--- config.mk ---
export PLATFORM = asap7
export DESIGN_NAME = debounce_scan_ctrl_flat
export DESIGN_NICKNAME = d
export VERILOG_FILES = /design/src/rtl/debounce_scan_ctrl_if.sv /design/src/rtl/debounce_scan_ctrl.sv /design/src/flat_wrapper.sv
export SDC_FILE = /design/constraint.sdc
export NUM_CORES = 1
export LEC_CHECK = 0
export ABC_AREA = 1
export BUFFER_PORTS_ARGS = -buffer_cell BUFx2_ASAP7_75t_R
export CORE_ASPECT_RATIO = 0.9
export CORE_UTILIZATION = 54
export CORNER = TC
export CTS_BUF_LIST = BUFx4_ASAP7_75t_R BUFx8_ASAP7_75t_R BUFx16f_ASAP7_75t_R
export DETAILED_ROUTE_END_ITERATION = 8
export PLACE_DENSITY = 0.74
export SLEW_MARGIN = 20
export SYNTH_ARGS = -nofsm -noshare
export SYNTH_HDL_FRONTEND = slang
export SYNTH_SLANG_ARGS = --single-unit
--- constraint.sdc ---
# times in ps, capacitances in fF
create_clock -name clk -period 290 [get_ports clk]
set_input_delay 58 -clock clk [delete_from_list [all_inputs] [get_ports clk]]
set_output_delay 58 -clock clk [all_outputs]
set_load 2 [all_outputs]
--- src/rtl/debounce_scan_ctrl_if.sv ---
// Event handshake carrying debounced press/release events from debounce_scan_ctrl
// to the downstream control FSM (master = producer, slave = consumer).
interface debounce_scan_ctrl_if #(
    parameter int ID_W = 2
);
    logic            evt_valid;
    logic            evt_ready;
    logic [ID_W-1:0] evt_id;
    logic            evt_rise;

    modport master (
        output evt_valid,
        output evt_id,
        output evt_rise,
        input  evt_ready
    );

    modport slave (
        input  evt_valid,
        input  evt_id,
        input  evt_rise,
        output evt_ready
    );
endinterface

--- src/rtl/debounce_scan_ctrl.sv ---
// Multi-channel switch debouncer sharing one sample tick, with a round-robin event serialiser.
// Optional macro DEBOUNCE_OVF_EN adds sticky per-channel drop flags (ovf) with a clear input (ovf_clr).
module debounce_scan_ctrl #(
    parameter int NUM_SW     = 4,
    parameter int TICK_BITS  = 20,
    parameter int STABLE_CNT = 2,
    parameter int ID_W       = 2
) (
    input  logic                 clk,
    input  logic                 reset,
    input  logic [NUM_SW-1:0]    sw,
    output logic [NUM_SW-1:0]    db,
    output logic [NUM_SW-1:0]    press,
    // named release_o because "release" is a reserved word
    output logic [NUM_SW-1:0]    release_o,
`ifdef DEBOUNCE_OVF_EN
    output logic [NUM_SW-1:0]    ovf,
    input  logic [NUM_SW-1:0]    ovf_clr,
`endif
    debounce_scan_ctrl_if.master evt
);

    typedef enum logic [1:0] {ZERO, WAIT_ONE, ONE, WAIT_ZERO} db_state_e;

    localparam logic [2:0] STABLE_LAST = 3'(STABLE_CNT - 1);
    localparam logic [2:0] STABLE_SAT  = 3'(STABLE_CNT);

    logic [NUM_SW-1:0]    sync1_q, sync1_d, sync2_q, sync2_d;
    logic [TICK_BITS-1:0] tick_cnt_q, tick_cnt_d;
    logic                 tick;
    logic [NUM_SW-1:0]    pend_v, pend_k;
    logic                 xfer;

    logic                 evt_valid_q, evt_valid_d;
    logic                 evt_rise_q, evt_rise_d;
    logic [ID_W-1:0]      evt_id_q, evt_id_d;
    logic [ID_W-1:0]      rr_q, rr_d;

    always_comb begin
        sync1_d    = sw;
        sync2_d    = sync1_q;
        tick_cnt_d = tick_cnt_q + TICK_BITS'(1);
    end

    always_ff @(posedge clk) begin
        if (reset) begin
            sync1_q    <= '0;
            sync2_q    <= '0;
            tick_cnt_q <= '0;
        end else begin
            sync1_q    <= sync1_d;
            sync2_q    <= sync2_d;
            tick_cnt_q <= tick_cnt_d;
        end
    end

    assign tick = &tick_cnt_q;
    assign xfer = evt_valid_q && evt.evt_ready;

    for (genvar gi = 0; gi < NUM_SW; gi++) begin : g_ch
        db_state_e  state_q, state_d;
        logic [2:0] cnt_q, cnt_d;
        logic       db_q, db_d, press_q, press_d, rel_q, rel_d;
        logic       pend_v_q, pend_v_d, pend_k_q, pend_k_d;
        logic       take;

        always_ff @(posedge clk) begin
            if (reset) begin
                state_q  <= ZERO;
                cnt_q    <= '0;
                db_q     <= 1'b0;
                press_q  <= 1'b0;
                rel_q    <= 1'b0;
                pend_v_q <= 1'b0;
                pend_k_q <= 1'b0;
            end else begin
                state_q  <= state_d;
                cnt_q    <= cnt_d;
                db_q     <= db_d;
                press_q  <= press_d;
                rel_q    <= rel_d;
                pend_v_q <= pend_v_d;
                pend_k_q <= pend_k_d;
            end
        end

        // The level test comes before the tick, so a glitch always wins over acceptance.
        always_comb begin
            state_d = state_q;
            cnt_d   = cnt_q;
            unique case (state_q)
                ZERO: begin
                    if (sync2_q[gi]) begin
                        state_d = WAIT_ONE;
                        cnt_d   = '0;
                    end
                end
                WAIT_ONE: begin
                    if (!sync2_q[gi]) begin
                        state_d = ZERO;
                    end else if (tick) begin
                        if (cnt_q >= STABLE_LAST) begin
                            state_d = ONE;
                            cnt_d   = STABLE_SAT;
                        end else begin
                            cnt_d = cnt_q + 3'd1;
                        end
                    end
                end
                ONE: begin
                    if (!sync2_q[gi]) begin
                        state_d = WAIT_ZERO;
                        cnt_d   = '0;
                    end
                end
                WAIT_ZERO: begin
                    if (sync2_q[gi]) begin
                        state_d = ONE;
                    end else if (tick) begin
                        if (cnt_q >= STABLE_LAST) begin
                            state_d = ZERO;
                            cnt_d   = STABLE_SAT;
                        end else begin
                            cnt_d = cnt_q + 3'd1;
                        end
                    end
                end
                default: begin
                    state_d = ZERO;
                    cnt_d   = '0;
                end
            endcase
        end

        always_comb begin
            db_d    = (state_d == ONE) || (state_d == WAIT_ZERO);
            press_d = (state_q == WAIT_ONE) && (state_d == ONE);
            rel_d   = (state_q == WAIT_ZERO) && (state_d == ZERO);
        end

        // A slot being handed off this cycle can accept a new event without loss.
        always_comb begin
            take     = xfer && (evt_id_q == ID_W'(gi));
            pend_v_d = pend_v_q && !take;
            pend_k_d = pend_k_q;
            if ((press_q || rel_q) && (!pend_v_q || take)) begin
                pend_v_d = 1'b1;
                pend_k_d = press_q;
            end
        end

`ifdef DEBOUNCE_OVF_EN
        logic ovf_q, ovf_d;

        always_comb begin
            ovf_d = (ovf_q && !ovf_clr[gi]) || ((press_q || rel_q) && pend_v_q && !take);
        end

        always_ff @(posedge clk) begin
            if (reset) begin
                ovf_q <= 1'b0;
            end else begin
                ovf_q <= ovf_d;
            end
        end

        assign ovf[gi] = ovf_q;
`endif

        assign db[gi]        = db_q;
        assign press[gi]     = press_q;
        assign release_o[gi] = rel_q;
        assign pend_v[gi]    = pend_v_q;
        assign pend_k[gi]    = pend_k_q;
    end

    // Round-robin pick: lowest full slot at/after rr_q, else lowest full slot below it.
    logic            hi_found, lo_found, hi_rise, lo_rise;
    logic [ID_W-1:0] hi_pick, lo_pick;

    always_comb begin
        hi_found = 1'b0;
        lo_found = 1'b0;
        hi_rise  = 1'b0;
        lo_rise  = 1'b0;
        hi_pick  = '0;
        lo_pick  = '0;
        for (int i = NUM_SW - 1; i >= 0; i--) begin
            if (pend_v[i]) begin
                if (ID_W'(i) >= rr_q) begin
                    hi_found = 1'b1;
                    hi_pick  = ID_W'(i);
                    hi_rise  = pend_k[i];
                end else begin
                    lo_found = 1'b1;
                    lo_pick  = ID_W'(i);
                    lo_rise  = pend_k[i];
                end
            end
        end
    end

    always_comb begin
        evt_valid_d = evt_valid_q;
        evt_id_d    = evt_id_q;
        evt_rise_d  = evt_rise_q;
        rr_d        = rr_q;
        if (evt_valid_q) begin
            if (evt.evt_ready) begin
                evt_valid_d = 1'b0;
                rr_d        = (evt_id_q == ID_W'(NUM_SW - 1)) ? '0 : evt_id_q + ID_W'(1);
            end
        end else if (hi_found || lo_found) begin
            evt_valid_d = 1'b1;
            evt_id_d    = hi_found ? hi_pick : lo_pick;
            evt_rise_d  = hi_found ? hi_rise : lo_rise;
        end
    end

    always_ff @(posedge clk) begin
        if (reset) begin
            evt_valid_q <= 1'b0;
            evt_id_q    <= '0;
            evt_rise_q  <= 1'b0;
            rr_q        <= '0;
        end else begin
            evt_valid_q <= evt_valid_d;
            evt_id_q    <= evt_id_d;
            evt_rise_q  <= evt_rise_d;
            rr_q        <= rr_d;
        end
    end

    assign evt.evt_valid = evt_valid_q;
    assign evt.evt_id    = evt_id_q;
    assign evt.evt_rise  = evt_rise_q;

endmodule

--- src/flat_wrapper.sv ---
// flat-port wrapper written by rule: the top's interface ports become plain ports
module debounce_scan_ctrl_flat 
#(
    parameter int NUM_SW     = 4,
    parameter int TICK_BITS  = 20,
    parameter int STABLE_CNT = 2,
    parameter int ID_W       = 2
)
  (clk, reset, sw, db, press, release_o, evt_evt_valid, evt_evt_id, evt_evt_rise, evt_evt_ready);
  debounce_scan_ctrl_if #(.ID_W(ID_W)) evt_i ();
  input  logic clk;
  input  logic reset;
  input  logic [NUM_SW-1:0] sw;
  output logic [NUM_SW-1:0] db;
  output logic [NUM_SW-1:0] press;
  output logic [NUM_SW-1:0] release_o;
  output wire logic [$bits(evt_i.evt_valid)-1:0] evt_evt_valid;
  output wire logic [$bits(evt_i.evt_id)-1:0] evt_evt_id;
  output wire logic [$bits(evt_i.evt_rise)-1:0] evt_evt_rise;
  input wire logic [$bits(evt_i.evt_ready)-1:0] evt_evt_ready;
  assign evt_evt_valid = evt_i.evt_valid;
  assign evt_evt_id = evt_i.evt_id;
  assign evt_evt_rise = evt_i.evt_rise;
  assign evt_i.evt_ready = evt_evt_ready;
  debounce_scan_ctrl #(.NUM_SW(NUM_SW), .TICK_BITS(TICK_BITS), .STABLE_CNT(STABLE_CNT), .ID_W(ID_W)) u_core (.clk(clk), .reset(reset), .sw(sw), .db(db), .press(press), .release_o(release_o), .evt(evt_i));
endmodule
==> metrics.md, run 1 <==
| Metric | Value |
|---|---|
| Minimum clock period | `~270 ps` |
| Period utilisation layout | `0.932` |
| Routed M2 length | `277 µm` |
| Max Clk Rate | `3700 MHz` |
| Total track usage | `0.0685` |
| Main area contributors after synthesis | `DFFHQNx1 40%, NOR2x1 7.5%, INVx1 6.0%` |
| Core area | `approximately 85 µm²` |
| M4 wire length | `47 µm` |
| Pre-Repair DR Iteration Count | `4` |
| Crit path to | `u_core.g_ch[0].press_q` |
| Die ar. | `130 µm²` |
| Clock latency on the worst-skew pair | `~63 ps` |
| Vias | `2922` |
| Routed M3 length | `between 300 and 400 µm` |
| Final setup violation count | `0` |
| Critical Path Source | `u_core.tick_cnt_q[0]` |
| Clock transition at path regs | `24 ps` |
| Post-CTS sizing | `0` |
| Vias per inst | `6.14` |
| Synthesized Nets | `around 390` |
| CTS Buf Count | `9` |
| Post-DR wirelength/cell | `1.43 µm` |
| Syn-to-layout area delta | `11.6%` |
| Syn Area/Cell | `approximately 0.13 µm²` |
| Port-buffer cells | `22` |
| Reg2reg end | `u_core.g_ch[0].press_q` |
| Share of cells above drive strength 1 | `0.277` |
| Worst setup EP type | `flip-flop` |
| CTS tree | `built` |
| Worst R2R Path Depth | `9` |
| Power per standard cell area | `10100 nW/µm²` |
| Actual slew at the worst max-slew pin | `around 140 ps` |
| Max FFs per register | `20` |
| Final RePlAce weighted congestion | `0.531` |
| CP required | `348 ps` |
| Design area | `53.1 µm²` |
| Critical-path maximum fanout | `6` |
| Place WS | `9.67 ps` |
| Die width | `roughly 12 µm` |
| Peak supply drop | `0.00322 V` |
| R2r setup slk | `about 20 ps` |
| Largest registers | `u_core.tick_cnt_q x20, u_core.g_ch.cnt_q x8, u_core.g_ch.state_q x5` |
| Most flops, register | `u_core.tick_cnt_q` |
| Grt ovf | `0` |
| Status | `completed` |
| Hold Vio Cnt, Final | `0` |
| Critical path launch point type | `flip-flop` |
| Area leader, netlist | `DFFHQNx1` |
| Setup Skew | `4.63 ps` |
| # IOs | `23` |
| DRT iter0 DRCs | `57` |
| Row cnt | `32` |
| Synthesized cell area | `around 48 µm²` |
| Crit Path Category | `flip-flop to flip-flop` |
| CTS H-Tree Depth | `3` |
| Register area share after synthesis | `0.404` |
| Largest net degree at the start of global routing | `34` |
| Post-route DRC | `0` |
| Yosys top cell area share | `0.404` |
| Fillers | `436` |
| Setup TNS Final | `0 ps` |
| Flops & latches, synth | `66` |
| Global-route wire length before repair | `1160 µm` |
| Die Height | `10.9 µm` |
| DP Area | `50.4 µm²` |
| Critical path arrival | `328 ps` |
| Fin util | `0.626` |
| Max-Cap Viols | `0` |
| Pleak | `around 50 nW` |
| Inserted Diodes | `0` |
| Max Slew Vio Count | `0` |
| Worst reg2reg startpoint | `u_core.tick_cnt_q[0]` |
| Vias in the first global route | `2824` |
| Hold path start | `sw[0]` |
| YS warnings | `1` |
| Root Driver | `BUFx4` |
| Synth Instances | `378` |
| Synth cell types | `29` |
| WL final | `683 µm` |
| ANT nets after route | `0` |
| Clock Sinks | `66` |
| Starting Density | `0.561` |
| Class of the worst hold path | `input pin to flip-flop` |
| Final WS setup | `19.6 ps` |
| Unrepaired setup endpoints after global routing | `no` |
| Worst relative slew slack | `0.565` |
| Clock Tree Buf Depth | `2` |
| Layout Nets | `414` |
| Dpl hpwl | `510 µm` |
==> synth_stat cells <==
cell / count
AND2x2: 18
AND2x4: 3
AND3x1: 28
AND3x2: 1
AND4x2: 1
AO21x1: 15
AO221x1: 1
AO22x1: 2
AOI211x1: 1
AOI21x1: 24
AOI22x1: 1
BUFx12f: 1
BUFx2: 18
BUFx5: 1
DFFHQNx1: 66
INVx1: 65
INVx2: 1
NAND2x1: 19
NAND2x2: 3
NAND3x1: 8
NAND3x2: 3
NOR2x1: 41
NOR2x2: 8
NOR3x1: 2
OA21x2: 19
OAI21x1: 16
OR2x2: 2
OR3x1: 9
XNOR2x2: 1
==> layout by cell type, fill, tap and decap left out, drive strengths merged, types with 16 or more instances in the layout <==
cell / n
OA21: 19
AND3: 29
INV: 69
BUF: 51
AOI21: 24
OAI21: 16
DFFHQN: 66
AND2: 21
NOR2: 49
NAND2: 22
==> where the power goes <==
group / leakage (nW) / internal [W] / switching [W]
registers: 14.5 / 0.000270 / 0.00000241
clock network: 3.10 / 0.000141 / 0.000103
logic: 32.7 / 0.00000700 / 0.0000126
==> timing repair <==
| item | in CTS | in global routing |
|---|---|---|
| endpoints found under the setup margin | 0 | 1 |
| hold buffers | 0 | 0 |
| setup buffers | 0 | 4 |
==> layer usage <==
layer,vias to the layer above,track usage,share of wire
M1,1244,-,-
M2,1555,0.149,0.41
M3,102,0.137,0.50
M4,21,0.0256,0.069
M5,0,0.0218,0.025
M6,0,0,0
M7,-,0,0
==> kinds of logic after synthesis <==
logic type	after synthesis	share of synthesized area
buffers and inverters	86	0.0964
DFF	66	0.404
AOI/OAI and AO/OA	79	0.182
xor gates and xnor gates	1	0.00337
and+or+nand+nor	146	0.314
==> how the worst min path moves through the flow <==
stage | endpoint | depth (start not counted)
6_report | u_core.sync1_q[0] | 2
5_1_grt | u_core.sync1_q[1] | 2
4_1_cts | u_core.sync1_q[0] | 2
3_5_place_dp | u_core.sync2_q[2] | 1
3_3_place_gp | u_core.sync2_q[1] | 1
2_1_floorplan | u_core.sync2_q[0] | 1
==> stage by stage <==
step                      instances  power (W)  hold slack [ps]
after CTS                       472   0.000539             11.3
after global routing            476   0.000547             9.31
after global placement          456   0.000304             49.1
after detailed placement        456   0.000304             50.1
after floorplan                 378   0.000301             48.6
final                           476   0.000536             12.2
==> layout make-up <==
type / instances / area [µm²] / area share
inverter: 66 / 2.90 / 0.0546
timing repair buffer: 38 / 3.06 / 0.0576
multi-input combinational: 226 / 23.8 / 0.447
sequential: 66 / 19.2 / 0.362
tap: 64 / 1.87 / 0.0351
clock buffer: 13 / 2.06 / 0.0387
clock inverter: 3 / 0.233 / 0.00439
==> critical path, cell delays in order, from the launching register on <==
cell and delay (ps):
DFFHQNx1 68, NOR2x2 26, NAND3x2 21, NOR2x2 20, NAND3x2 20, NOR2x2 26, BUFx6f 26, NAND2x2 14
NOR2x1 14, AND2x2 28
Power figures use the tool's default switching activity.
==> run 2, diff against run 1 <==
- CORE_UTILIZATION: 54 -> 55
- CTS_BUF_LIST: BUFx4_ASAP7_75t_R BUFx8_ASAP7_75t_R BUFx16f_ASAP7_75t_R -> BUFx8_ASAP7_75t_R
- PLACE_DENSITY: 0.74 -> 0.75
==> run 2 against run 1 <==
Core utilization shrank 0.14 points. Maximum frequency is 0.70% lower. Sequential power about the same. Clock skew is 1.3 ps lower. Die area down 1.5%. Highest routed layer unchanged.
==> metrics.md, run 2 (synthesis gave the netlist of run 1 again) <==
| Metric | Value |
|---|---|
| Status | `completed` |
| Max Slew Vio Count | `0 (unchanged)` |
| Sequential group share of total power | `0.532 (+0.023)` |
| Net switching power | `0.000115 W (-2.1%)` |
| Period utilisation layout | `0.939 (+0.00658)` |
| Hold Vio Cnt, Final | `0 (unchanged)` |
| Critical path depth | `9 (unchanged)` |
| Power per standard cell area | `9830 nW/µm² (-2.6%)` |
| Most flops, register | `u_core.tick_cnt_q` |
| Hold_buf cts | `0 (unchanged)` |
| Dpl cells | `453 (-0.66%)` |
| Largest registers | `u_core.tick_cnt_q x20, u_core.g_ch.cnt_q x8, u_core.g_ch.state_q x5` |
| Final WS setup | `17.7 ps (-1.91 ps)` |
| Share of cells above drive strength 1 | `0.269 (-0.00775)` |
| Critical-path maximum fanout | `6 (unchanged)` |
| Final setup violation count | `0 (unchanged)` |
| Most used cell, CP | `NOR2x2` |
| Class of the worst hold path | `input pin to flip-flop` |
| CP required | `326 ps (-21 ps)` |
| # IOs | `23 (unchanged)` |
| Vias in the first global route | `2797 (-0.96%)` |
| Worst setup EP type | `flip-flop` |
| Unrepaired setup endpoints after global routing | `no` |
| Post-DR wirelength/cell | `1.43 µm (-0.54%)` |
| CP top delay family | `simple AND/OR/NAND/NOR gates` |
| Critical path launch point type | `flip-flop` |
| Syn-to-layout area delta | `10.7%` |
| Non-filler cells in the finished layout | `473 (-0.63%)` |
| Commonest cells after routing, fill and taps aside | `66 x INVx1, 66 x DFFHQNx1, 41 x NOR2x1, 28 x AND3x1, 24 x AOI21x1` |
| Total track usage | `0.0718 (+0.00335)` |
| Crit Path Category | `flip-flop to flip-flop` |
| CP max stage cell | `DFFHQNx1` |
| Clock Sinks | `66 (unchanged)` |
| CTS H-Tree Depth | `3 (unchanged)` |
| Die Height | `10.8 µm (-0.74%)` |
| Fillers | `425 (-2.5%)` |
| Largest net degree at the start of global routing | `36 (+5.9%)` |
| Worst R2R Path Depth | `9 (unchanged)` |
| Die width | `11.8 µm (-0.76%)` |
| ANT nets after route | `0 (unchanged)` |
| Worst reg2reg startpoint | `u_core.tick_cnt_q[4]` |
| Peak supply drop | `0.00390 V (+21%)` |
| Hold path start | `sw[2]` |
| Gate power share | `0.037 (about the same)` |
| Hold path depth | `2 (unchanged)` |
| CTS tree | `built` |
| Die ar. | `128 µm² (-1.5%)` |
| Total power | `0.000519 W (-3.3%)` |
| Hold WS | `24.8 ps (+12.5 ps)` |
| Max FFs per register | `20 (unchanged)` |
| Port-buffer cells | `22 (unchanged)` |
| Worst relative slew slack | `0.545 (-0.0194)` |
| CP bufs+invs | `1 (unchanged)` |
| Register area | `19.2 µm² (unchanged)` |
| WL final | `675 µm (-1.2%)` |
| Clock Tree Buf Depth | `2 (unchanged)` |
| Reg2reg end | `u_core.g_ch[3].db_q` |
| Global-route wire length before repair | `1180 µm (+1.1%)` |
| Clock share of power | `0.431 (-0.024)` |
| Final RePlAce weighted congestion | `0.511 (-3.8%)` |
| Root Driver | `BUFx8` |
| DRT iter0 DRCs | `43 (-25%)` |
| Area taken by multi-input logic gates | `23.8 µm² (unchanged)` |
| Clock transition at path regs | `15 ps (-9 ps)` |
| Setup Skew | `3.35 ps (-1.28 ps)` |
| Starting Density | `0.564 (+0.00310)` |
| Setup TNS Final | `0 ps (unchanged)` |
| Internal | `0.000403 W (-3.7%)` |
| Core area | `84.4 µm² (-0.55%)` |
| Crit path cell chain | `NOR2x2 -> NAND3x2 -> NOR2x2 -> NAND3x2 -> NOR2x2 -> BUFx3 -> NAND2x2 -> NAND2x1 -> AOI21x1` |
| Post-CTS sizing | `0 (unchanged)` |
| Pleak | `49.5 nW (-1.7%)` |
| CTS Buf Count | `9 (unchanged)` |
| Inserted Diodes | `0 (unchanged)` |
| Max Clk Rate | `3670 MHz (-0.70%)` |
| Actual slew at the worst max-slew pin | `146 ps (+6.22 ps)` |
| Pre-Repair DR Iteration Count | `3 (-1)` |
| Dpl hpwl | `504 µm (-1.1%)` |
| Vias | `2893 (-0.99%)` |
| Max-Cap Viols | `0 (unchanged)` |
| R2r setup slk | `18 ps (-2 ps)` |
| Critical Path Max Stage Delay | `70 ps (+2 ps)` |
| Row cnt | `32 (unchanged)` |
| Minimum clock period | `272 ps (+1.91 ps)` |
| Place WS | `9.70 ps (+0.0217 ps)` |
| Switching Fraction | `0.222 (+0.00267)` |
| Layout Nets | `411 (-0.72%)` |
| Post-route DRC | `0 (unchanged)` |
| Vias per inst | `6.12 (-0.36%)` |
| Critical path arrival | `309 ps (-19 ps)` |
| Clock latency on the worst-skew pair | `53 ps (-10 ps)` |
| Worst Hold Endpoint | `u_core.sync1_q[2]` |
| Grt ovf | `0 (unchanged)` |
[run 2: worst register-to-register path: stages, from the launching register on]
cell      delay, ps
DFFHQNx1         70
NOR2x2           23
NAND3x2          25
NOR2x2           21
NAND3x2          21
NOR2x2           25
BUFx3            32
NAND2x2          16
NAND2x1          12
AOI21x1          12
[run 2: how the worst max path moves through the flow]
stage,start,endpoint,slack (ps)
floorplan,u_core.tick_cnt_q[4],u_core.g_ch[1].db_q,2
global placement,u_core.tick_cnt_q[4],u_core.g_ch[3].db_q,14
detailed placement,u_core.tick_cnt_q[4],u_core.g_ch[3].db_q,10
CTS,u_core.tick_cnt_q[4],u_core.g_ch[3].db_q,8
global route,u_core.tick_cnt_q[10],u_core.g_ch[3].db_q,8
finish,u_core.tick_cnt_q[4],u_core.g_ch[3].db_q,18
[run 2: final cells by class]
class,count,share of cell area
multi-input combinational,226,0.451
sequential,66,0.365
inverter,66,0.0550
timing repair buffer,35,0.0531
tap,64,0.0354
clock buffer,10,0.0332
clock inverter,6,0.00746
[run 2: routing by layer]
metal  up-vias  wire length (µm)  track usage
M7           -                 0            0
M6           0                 0            0
M5           0                18       0.0236
M4          21                51       0.0269
M3          97               329        0.141
M2        1537               276        0.159
M1        1238                 -            -
[run 2: through the flow]
stage | util | instance area [µm²]
6_report | 0.624 | 52.7
5_1_grt | 0.624 | 52.7
4_1_cts | 0.620 | 52.3
3_5_place_dp | 0.594 | 50.2
3_3_place_gp | 0.594 | 50.2
2_1_floorplan | - | 47.6
[run 2: what timing repair did]
action	4_1_cts	5_1_grt
setup buffers	0	4
endpoints found under the hold margin	0	0
setup endpoints to repair	0	3
[run 2: power by group through the flow]
stage	Sequential, W	Combinational, W	Clock (W)
6_report	0.000276	0.0000193	0.000224
5_1_grt	0.000275	0.0000204	0.000238
4_1_cts	0.000276	0.0000195	0.000227
3_5_place_dp	0.000284	0.0000195	0
3_3_place_gp	0.000284	0.0000193	0
2_1_floorplan	0.000284	0.0000167	0
